$ cat src/rtl/input_conditioner.sv
// input_conditioner: per-channel synchroniser, debouncer and rising-edge
// pulse generator for raw button/switch levels feeding `counter`.
// Optional auto-repeat for masked channels: define INPUT_CONDITIONER_AUTOREPEAT_EN.
// Reset is asynchronous and active-low on port `reset`.
module input_conditioner #(
    parameter int                  CHANNELS        = 4,
    parameter int                  DEBOUNCE_CYCLES = 16,
    parameter int                  REPEAT_DELAY    = 64,
    parameter int                  REPEAT_RATE     = 16,
    parameter logic [CHANNELS-1:0] REPEAT_MASK     = CHANNELS'(1)
) (
    input  logic                clk,
    input  logic                reset,
    input  logic [CHANNELS-1:0] raw_in,
    output logic [CHANNELS-1:0] level_out,
    output logic [CHANNELS-1:0] pulse_out
);

    localparam int             DB_W    = $clog2(DEBOUNCE_CYCLES);
    localparam logic [DB_W-1:0] DB_LAST = DB_W'(DEBOUNCE_CYCLES - 1);

    // Reject parameter sets the debouncer/repeat timers cannot honour.
    if (DEBOUNCE_CYCLES < 2 || REPEAT_RATE < 2 || REPEAT_DELAY < REPEAT_RATE ||
        $bits(REPEAT_MASK) != CHANNELS) begin : g_bad_params
        $error("input_conditioner: illegal parameter combination");
    end

    logic [CHANNELS-1:0] sync1_q;
    logic [CHANNELS-1:0] sync2_q;
    logic [CHANNELS-1:0] level_q, level_d;
    logic [CHANNELS-1:0] pulse_q, pulse_d;
    logic [DB_W-1:0]     db_cnt_q [CHANNELS];
    logic [DB_W-1:0]     db_cnt_d [CHANNELS];
    logic [CHANNELS-1:0] rise;

    // Debounce: accept a new level only after DEBOUNCE_CYCLES consecutive mismatches.
    always_comb begin
        level_d = level_q;
        for (int c = 0; c < CHANNELS; c++) begin
            db_cnt_d[c] = '0;
            if (sync2_q[c] != level_q[c]) begin
                if (db_cnt_q[c] == DB_LAST) begin
                    level_d[c]  = sync2_q[c];
                    db_cnt_d[c] = '0;
                end else begin
                    db_cnt_d[c] = db_cnt_q[c] + 1'b1;
                end
            end
        end
        rise = level_d & ~level_q;
    end

`ifdef INPUT_CONDITIONER_AUTOREPEAT_EN
    localparam int              RP_W        = $clog2(REPEAT_DELAY);
    localparam logic [RP_W-1:0] RP_DELAY_LD = RP_W'(REPEAT_DELAY - 1);
    localparam logic [RP_W-1:0] RP_RATE_LD  = RP_W'(REPEAT_RATE - 1);

    logic [RP_W-1:0]     rpt_cnt_q [CHANNELS];
    logic [RP_W-1:0]     rpt_cnt_d [CHANNELS];
    logic [CHANNELS-1:0] rpt_fire;

    // Repeat timer: down-counter loaded on the press pulse, fires at terminal count
    // and reloads with the repeat rate; cleared whenever the level is (going) low.
    always_comb begin
        for (int c = 0; c < CHANNELS; c++) begin
            rpt_cnt_d[c] = rpt_cnt_q[c];
            rpt_fire[c]  = 1'b0;
            if (!REPEAT_MASK[c] || !level_d[c]) begin
                rpt_cnt_d[c] = '0;
            end else if (rise[c]) begin
                rpt_cnt_d[c] = RP_DELAY_LD;
            end else if (rpt_cnt_q[c] == '0) begin
                rpt_fire[c]  = 1'b1;
                rpt_cnt_d[c] = RP_RATE_LD;
            end else begin
                rpt_cnt_d[c] = rpt_cnt_q[c] - 1'b1;
            end
        end
        pulse_d = rise | rpt_fire;
    end

    // Repeat timer state.
    always_ff @(posedge clk or negedge reset) begin
        if (!reset) begin
            for (int c = 0; c < CHANNELS; c++) rpt_cnt_q[c] <= '0;
        end else begin
            for (int c = 0; c < CHANNELS; c++) rpt_cnt_q[c] <= rpt_cnt_d[c];
        end
    end
`else
    // Without auto-repeat only the accepted press produces a pulse.
    always_comb begin
        pulse_d = rise;
    end
`endif

    // Synchroniser, debounce counters and registered outputs.
    always_ff @(posedge clk or negedge reset) begin
        if (!reset) begin
            sync1_q <= '0;
            sync2_q <= '0;
            level_q <= '0;
            pulse_q <= '0;
            for (int c = 0; c < CHANNELS; c++) db_cnt_q[c] <= '0;
        end else begin
            sync1_q <= raw_in;
            sync2_q <= sync1_q;
            level_q <= level_d;
            pulse_q <= pulse_d;
            for (int c = 0; c < CHANNELS; c++) db_cnt_q[c] <= db_cnt_d[c];
        end
    end

    assign level_out = level_q;
    assign pulse_out = pulse_q;

endmodule
$ cat config.mk
export PLATFORM = asap7
export DESIGN_NAME = input_conditioner
export DESIGN_NICKNAME = d
export VERILOG_FILES = /design/src/rtl/input_conditioner.sv
export SDC_FILE = /design/constraint.sdc
export NUM_CORES = 1
export LEC_CHECK = 0
export ABC_AREA = 1
export BUFFER_PORTS_ARGS = -buffer_cell BUFx4_ASAP7_75t_R
export CAP_MARGIN = 20
export CORE_ASPECT_RATIO = 0.5
export CORE_UTILIZATION = 60
export CORNER = TC
export DETAILED_ROUTE_END_ITERATION = 10
export PLACE_DENSITY_LB_ADDON = 0.05
export SYNTH_ARGS = -nofsm -noshare
export SYNTH_HDL_FRONTEND = slang
export SYNTH_SLANG_ARGS = --single-unit
$ cat constraint.sdc
# times in ps, capacitances in fF
create_clock -name clk -period 490 [get_ports clk]
set_input_delay 24.5 -clock clk [delete_from_list [all_inputs] [get_ports clk]]
set_output_delay 24.5 -clock clk [all_outputs]
set_load 5 [all_outputs]
* Word level (Yosys, flattened, before mapping)
Index checks and enable logic that the tools add are counted.
** Storage, ports and cells
- Flip-flop bits (word level) :: 32
- Output and inout bits :: 8
- Word-level logic and storage cells :: 38
** Operators by class
- $add $sub $neg :: 4
- Equal/unequal tests :: 8
- Muxes and demuxes :: 16
- Bitwise operators :: 2
** Operator list (number)
- 4-bit two-way mux :: 8
- 4-bit by 1-bit adder with 4-bit output, second input constant :: 4
- 4-bit == test, second input constant :: 4
- 1-bit two-way mux :: 8
- 4-bit AND :: 1
- 1-bit != test :: 4
- 4-bit inverter :: 1

* Longest topological paths before layout
Gate-level depths: netlist of the first run.
- Word-level depth :: 4
- Depth in mapped cells :: 4
- Gate-level depth less buffers :: 4

* Least setup slack after synthesis of the first run
No wires, ideal clock.
- Kind :: reg-to-reg
- From :: register db_cnt_q[0] (netlist bit)
- To :: register level_q[3], in the netlist level_out[3]
- Setup time :: 22.0 ps
- Arrival time :: 149.5 ps
- Required time :: 468.0 ps
- Path slack :: 318.5 ps
- Cell stages (with the launch flop) :: 5
- Clock period less this slack :: 171.5 ps
- Cell sequence :: DFFASRHQNx1 -> NOR2x2 -> NAND2x2 -> OAI21x1 -> NAND2x2
** Between the ends
- Cells in the longest elaborated chain, start to end :: 3
** RTL lines
- start, declared :: line 32 : logic [DB_W-1:0] db_cnt_q [CHANNELS];
- 4-bit == test :: line 42 : if (db_cnt_q[c] == DB_LAST) begin
- 1-bit two-way mux :: line 42
- 1-bit two-way mux :: line 41 : if (sync2_q[c] != level_q[c]) begin
- end signal, assigned :: line 108 : level_q <= level_d;
- end, declared :: line 30 : logic [CHANNELS-1:0] level_q, level_d;
No other way between the ends.

* Final worst setup path of the first run
- From :: register level_q[2], in the netlist level_out[2]
- To :: output level_out[2]
** RTL lines
- end, declared :: line 15 : output logic [CHANNELS-1:0] level_out,
No word-level cell between the ends.

==> results of run 1 <==
worst paths after layout:
| check | start | end | depth (start not counted) |
|---|---|---|---|
| max in group asynchronous | reset | db_cnt_q[3] | 3 |
| hold / removal | raw_in[2] | sync1_q[2] | 3 |
| min in group asynchronous | reset | db_cnt_q[11] | 3 |
| hold reg to reg | sync1_q[2] | sync2_q[2] | 1 |
| setup / recovery | level_out[2] | level_out[2] | 2 |
| setup reg to reg | db_cnt_q[13] | level_out[0] | 4 |
power breakdown:
group | switching (mW) | internal (mW)
registers | 0.00461 | 0.0535
clock network | 0.0260 | 0.0341
logic | 0.00813 | 0.00606
total | 0.0388 | 0.0937
stage by stage:
stage / cells / power [mW] / worst slack [ps] / util
after global routing: 221 / 0.1367 / 276.8 / 0.7881
after detailed placement: 203 / 0.07266 / 314.2 / 0.7393
after CTS: 221 / 0.1329 / 284.8 / 0.7881
after floorplan: 160 / 0.06930 / 318.5 / -
after global placement: 203 / 0.07249 / 317.0 / 0.7393
final: 221 / 0.1325 / 285.3 / 0.7881
routing by layer:
metal  vias to the layer above  track usage
M7                           -            0
M1                         471            -
M4                          14      0.03232
M3                          59       0.1098
M2                         671       0.1238
M6                           0            0
M5                           0      0.02516
layout by cell type (no fill, tap or decap), types with 2 or more instances in the layout:
cell type and instances:
NAND2x2 8, BUFx4 13, BUFx2 15, NAND3x1 4, BUFx10 2, NOR3x1 5
NOR2x2 6, AND3x1 4, NAND2x1 6, AND2x2 6, XOR2x1 3, AND3x2 5
OAI21x1 8, NOR2x1 11, INVx1 21, INVx2 6, TIEHIx1 32, DFFASRHQNx1 32
flip-flops by register name, summed over array words and instances, names as in the netlist:
register / count
sync2_q: 4
level_out: 4
sync1_q: 4
pulse_out: 4
db_cnt_q: 16
cells by family after synthesis:
group | Yosys count | share of synthesized area
simple gates | 56 | 0.3046
flops | 32 | 0.5558
buf+inv | 27 | 0.05812
compound gates | 9 | 0.04810
xor+xnor | 4 | 0.03140
other cells | 1 | 0.002004
final cells by class:
| class | count | area share |
|---|---|---|
| Clock buffer | 8 | 0.03502 |
| Inverter | 27 | 0.04687 |
| Multi-Input combinational cell | 69 | 0.3098 |
| Sequential cell | 32 | 0.4483 |
| Tap cell | 30 | 0.03233 |
| Tie cell | 32 | 0.05172 |
| Timing Repair Buffer | 23 | 0.07597 |
what timing repair did:
item                                   CTS  global route
setup buffers                            0             0
endpoints found under the hold margin   36             0
hold buffers                            10             0
critical path: stages, from the launching register on:
cell and delay [ps]:
DFFASRHQNx1 75, INVx2 20, BUFx4 33
==> results.yml, run 1 <==
timing:
  rsz0062_at_grt: "no"
  period_needed_ps: 204.7
  tns_ps: 0
  min_period_over_period: 0.4177
  max_freq_mhz: 4885
  hold_ws_ps: 10.99
  hold_viol_final: 0
  skew_ps: 4.650
  worstMarginPinSlew_ps: 136.5
  setup_violations: 0
  slew-limit-headroom: 0.5734
  drv_slew: 0
route:
  drt_iter0_drc: 79
  wl_m2_um: 97
  viasPerCell: 5.498
  wl_um: 259
  wl_m3_um: 123
  drc: 0
  dr.pass1.iters: 2
  antenna_left: 0
  route.vias.total: 1215
  wl_m4_um: 25
  routed.top_layer: "M5"
  wire_per_inst_um: 1.172
clock_network:
  cts_resized: 0
  cts_tree: "done"
  clock_latency_ps: 52
  cts_max_level: 2
  path_clk_slew_ps: 31
  cts_root_buffer: "BUFx2"
  ctsLongestPathBuffers: 2
  clock-sinks: 32
  cts_made_buffers: 5
grt:
  grt_pass1_wl_um: 466
  grt_use_total: 0.05873
  overflow: 0
  grt_max_degree: 33
  first_global_vias: 1108
critical_path:
  worstSetupStartpointType: "register"
  r2r_slack_ps: 313
  crit_required_ps: 466
  crit_type: "register to output port"
  crit_arrival_ps: 180
  cp_max_fo: 3
  worstSetupEndpointType: "output port"
placed_design:
  port_buffers: 13
  dpl_cell_area_um2: 25.38
  dp_hpwl_um: 192.1
  gp_congestion: 0.5213
pwr:
  power.leakage_nw: 17.36
  powerDensity_nw_per_um2: 4897
  ir_worst_vdd_mv: 1.863
final_layout:
  multi_input_area_um2: 8.384
  fill_cells: 156
  n_antenna_cell: 0
  area_growth_pct: 23.98
  drive_gt1_frac: 0.3351
  fin_area_um2: 27.06
  fin_nets: 196
  ff_latch_area_um2: 12.13
logic_synthesis:
  async_flop_share: 1.000
  ys.flop_type: "DFFASRHQNx1"
  synth_cell_types: 18
  synthCells: 129
  synth.cell_area_um2: 21.83
  yosysWarnings: 1
  yosysSeqAreaShare: 0.5558
  ys_seq_elements: 32
  ys_top_cells_by_count: "DFFASRHQNx1, INVx1, NOR2x1"
  synth.top_cell.area_share: 0.5558
  synth_most_common_cell: "DFFASRHQNx1"
  synth.avg_cell_area_um2: 0.1692
  synthTopCellsByArea: "DFFASRHQNx1, NAND2x2, NOR2x1"
  synth_top_area_cell: "DFFASRHQNx1"
floorplan:
  pin_count: 14
  die_w_um: 10.53
  die_area_um2: 65.96
  rows: 15
  fp.dieH_um: 6.265
  core_um2: 34.34
  start_util: 0.6357
run_status:
  status: "completed"
run:
  maxCapViolCount: 0
min_path:
  hold_class: "primary input to register"
No activity file was read; power rests on OpenSTA's default activity.
==> run 2: changes to the inputs <==
Settings changed: CORE_UTILIZATION 60 to 53.
Clock period 490 ps to 170 ps, I/O delays scaled along.
==> run 2 against run 1 <==
  * The run now ends with negative setup slack unresolved
  * Hold slack better by 1.3 ps
  * First-iteration DRC count down 78%
  * Final cell count up 14%
  * Critical path type is now register to register
  * Critical endpoint is now db_cnt_q[6]
==> results.yml, run 2 (synthesis results as in run 1) <==
run_status:
  status: "finished, violations left"
  violations: "negative setup slack"
critical_path:
  crit_required_ps: 204
  rr_worst_depth: 4
  r2r_slack_ps: -5
  cp_max_fo: 4
  crit_arrival_ps: 209
  worstSetupStartpointType: "register"
  path_cells: "NOR2x2 -> INVx2 -> NAND2x1 -> AND3x2"
  slowest_delay_ps: 83
  crit_type: "register to register"
  worstSetupEndpointType: "register"
  cp_slowest_cell: "DFFASRHQNx1"
route:
  drt_iter0_drc: 17
  wl_m3_um: 143
  wl_m4_um: 21
  wl_um: 281
  drc: 0
  route.vias.total: 1284
  wl_m2_um: 109
  viasPerCell: 5.116
  dr.pass1.iters: 4
  wire_per_inst_um: 1.120
  antenna_left: 0
min_path:
  hold_class: "primary input to asynchronous set/reset pin"
timing:
  max_freq_mhz: 5710
  setup_violations: 8
  period_needed_ps: 175.1
  rsz0062_at_grt: "yes"
  slew-limit-headroom: 0.5729
  skew_ps: 4.938
  hold_ws_ps: 12.24
  min_period_over_period: 1.030
  drv_slew: 0
  worstMarginPinSlew_ps: 136.7
  hold_viol_final: 0
  fin_ws_ps: -5.120
floorplan:
  fp.dieH_um: 6.538
  pin_count: 14
  start_util: 0.5602
  core_um2: 38.96
  rows: 16
  die_area_um2: 72.41
  die_w_um: 11.08
grt:
  grt_use_total: 0.05486
  first_global_vias: 1244
  grt_max_degree: 33
  overflow: 0
  grt_pass1_wl_um: 507
pwr:
  ir_worst_vdd_mv: 4.468
  powerDensity_nw_per_um2: 13170
  power.leakage_nw: 22.36
final_layout:
  n_antenna_cell: 0
  fin_nets: 224
  final_cell_mix: "DFFASRHQNx1, TIEHIx1, BUFx3, INVx1, BUFx2"
  area_growth_pct: 36.27
  final_util: 0.7635
  largest-register: "db_cnt_q"
  drive_gt1_frac: 0.4201
  fin_cells: 251
  largest_reg_flops: 16
clock_network:
  ctsLongestPathBuffers: 2
  cts_made_buffers: 5
  clock_latency_ps: 50
  path_clk_slew_ps: 28
  cts_tree: "done"
  clock-sinks: 32
  cts_max_level: 2
  cts_root_buffer: "BUFx2"
placed_design:
  gp_congestion: 0.5108
  port_buffers: 13
  dpl.cell_count: 216
  dp_hpwl_um: 201.8
run:
  maxCapViolCount: 0
[run 2: path summary, 6_finish.rpt]
check                                  from            to
worst max register to register  db_cnt_q[4]   db_cnt_q[6]
max in group asynchronous             reset   db_cnt_q[3]
worst min-delay path                  reset  db_cnt_q[10]
min in group clk                  raw_in[1]    sync1_q[1]
worst max-delay path            db_cnt_q[4]   db_cnt_q[6]
worst min register to register   sync1_q[2]    sync2_q[2]
[run 2: metrics by stage]
step                cell area [um^2]  worst slack, ps  setup TNS, ps  power, mW
CTS                            29.25           -5.013         -24.61     0.3909
global route                   29.74           -9.461         -89.43     0.4062
global placement               26.40          -0.8657         -2.339     0.2141
floorplan                      23.18           -1.272         -1.516     0.1997
detailed placement             26.40           -2.913         -10.22     0.2147
finish                         29.74           -5.120         -25.32     0.3916
[run 2: routing by layer]
metal  up-vias  track usage  part of all wire
M1         527            -                 -
M2         701       0.1147              0.39
M3          45       0.1091              0.51
M4          11      0.02848             0.075
M5           0      0.01709             0.025
M6           0            0                 0
M7           -            0                 0
[run 2: layout make-up]
cell class                 instances  area (um^2)
multi-input combinational         69        8.384
fill                             191        9.215
tap                               32       0.9331
inverter                          27        1.268
sequential                        32        12.13
clock buffer                       8       0.9477
timing repair buffer              51        4.680
tie                               32        1.400
[run 2: critical path: cells and delay by family, from the launching register on]
family,cells,cell delay [ps]
buffers and inverters,1,12
flip-flops,1,83
AND/OR/NAND/NOR,3,65
[run 2: where the power goes]
group          switching, mW  internal, mW
clock network         0.0724        0.0985
registers             0.0111         0.154
logic                 0.0282        0.0271
total                  0.112         0.280
[run 2: what timing repair did]
item                       CTS  global route
hold endpoints to repair    36             0
setup endpoints to repair   10            20
pin swaps                    2            13
gates resized for setup      5             3
hold buffers                14             0
setup buffers                9             4
==> run 3: changes to the inputs <==
Settings changed: GPL_TIMING_DRIVEN set to 0, MAX_ROUTING_LAYER set to M5.
==> run 3 against run 2 <==
  * The run still ends with negative setup slack unresolved
  * Utilization is 1.0 points lower
  * Fmax is 2.1% lower
  * Setup slack worse by 3.8 ps
  * Routed wire length is 8.9% higher
  * Critical endpoint is now db_cnt_q[2]
  * Non-clock buffer count is 5 lower
==> results.yml, run 3 (synthesis results as in run 1) <==
run_status:
  status: "finished, violations left"
  violations: "negative setup slack"
route:
  viasPerCell: 5.362
  wl_um: 306
  route.vias.total: 1319
  drc: 0
  drt_iter0_drc: 37
  dr.pass1.iters: 2
  wire_per_inst_um: 1.244
  antenna_left: 0
timing:
  drv_slew: 0
  skew_ps: 4.843
  setup_violations: 9
  worstMarginPinSlew_ps: 138.4
  hold_viol_final: 0
  rsz0062_at_grt: "yes"
  period_needed_ps: 178.9
  slew-limit-headroom: 0.5676
  fin_ws_ps: -8.932
  min_period_over_period: 1.053
  tns_ps: -40.58
  max_freq_mhz: 5589
final_layout:
  largest-register: "db_cnt_q"
  drive_gt1_frac: 0.4112
  n_antenna_cell: 0
  fin_nets: 219
  ff_latch_area_um2: 12.13
  final_cell_mix: "DFFASRHQNx1, TIEHIx1, INVx1, BUFx2, BUFx3"
  fin_cells: 246
  area_growth_pct: 34.47
  largest_reg_flops: 16
  multi_input_area_um2: 8.500
  fill_cells: 226
  fin_area_um2: 29.35
clock_network:
  cts_max_level: 2
  cts_tree: "done"
  path_clk_slew_ps: 34
  clock-sinks: 32
  cts_made_buffers: 5
  cts_root_buffer: "BUFx2"
  ctsLongestPathBuffers: 2
  clock_latency_ps: 52
placed_design:
  pre_cts_ws_ps: -10.53
  dpl_cell_area_um2: 25.44
  dpl.cell_count: 205
  port_buffers: 13
  dp_hpwl_um: 206.4
  gp_congestion: 0.5348
critical_path:
  crit_type: "register to register"
  cp_max_fo: 2
  slowest_delay_ps: 71
  crit_required_ps: 203
  worstSetupStartpointType: "register"
  crit_arrival_ps: 212
  cp_common_cell: "NOR2x2"
  cp_slowest_cell: "DFFASRHQNx1"
  crit_buf_inv: 2
  crit_family: "flip-flops"
  r2r_slack_ps: -9
  path_cells: "BUFx3 -> NOR2x2 -> BUFx6f -> NOR2x2 -> NOR3x1"
  worstSetupEndpointType: "register"
floorplan:
  die_area_um2: 72.41
  pin_count: 14
  fp.dieH_um: 6.538
  start_util: 0.5602
  rows: 16
  core_um2: 38.96
  die_w_um: 11.08
pwr:
  powerDensity_nw_per_um2: 12370
  power_mw: 0.3630
  ir_worst_vdd_mv: 3.749
  power.leakage_nw: 21.72
grt:
  first_global_vias: 1288
  grt_use_total: 0.07964
  grt_pass1_wl_um: 544
  grt_max_degree: 33
  overflow: 0
run:
  maxCapViolCount: 0
min_path:
  hold_class: "primary input to register"
-- run 3: path summary, 6_finish.rpt --
| check | depth (start not counted) | start | to |
|---|---|---|---|
| hold reg to reg | 1 | sync1_q[3] | sync2_q[3] |
| min in group asynchronous | 3 | reset | sync1_q[1] |
| max in group asynchronous | 3 | reset | pulse_out[3] |
| hold / removal | 4 | raw_in[0] | sync1_q[0] |
| setup / recovery | 5 | db_cnt_q[1] | db_cnt_q[2] |
| setup reg to reg | 5 | db_cnt_q[1] | db_cnt_q[2] |
-- run 3: per-layer routing --
metal  share of wire  wire (um)  up-vias  GRT usage
M2              0.39        118      736     0.1294
M6                 0          0        0          -
M5             0.026          8        0    0.01709
M3              0.50        154       53     0.1244
M4             0.078         24       14    0.02792
M1                 -          -      516          -
M7                 0          0        -          -
-- run 3: per-stage QoR --
stage               hold slack, ps    util
floorplan                   -12.66       -
global placement             21.01  0.6531
detailed placement           21.06  0.6531
CTS                          7.629  0.7384
global route                 4.424  0.7534
finish                       9.060  0.7534
-- run 3: repair_timing --
action                                  CTS  global route
hold buffers                             14             0
pin swaps                                 8             9
endpoints found under the setup margin   14            25
setup buffers                            15             4
gates resized for setup                   6             6
endpoints found under the hold margin    36             0
-- run 3: layout make-up --
type	instances	area share
Clock buffer	6	0.01937
Clock inverter	2	0.005464
Inverter	27	0.04322
Multi-Input combinational cell	69	0.2896
Sequential cell	32	0.4133
Tap cell	32	0.03179
Tie cell	32	0.04769
Timing Repair Buffer	46	0.1495
-- run 3: power breakdown --
| part | leakage (nW) | internal, mW | switching, mW |
|---|---|---|---|
| Sequential | 5.02 | 0.154 | 0.0113 |
| Clock | 0.827 | 0.0597 | 0.0823 |
| Combinational | 15.9 | 0.0267 | 0.0288 |
| Total | 21.7 | 0.241 | 0.122 |
-- run 3: worst register-to-register path, delay by kind of cell (launching register included) --
kind,cells,stage delay [ps]
DFF,1,71
and+or+nand+nor,3,39
buffers and inverters,2,50
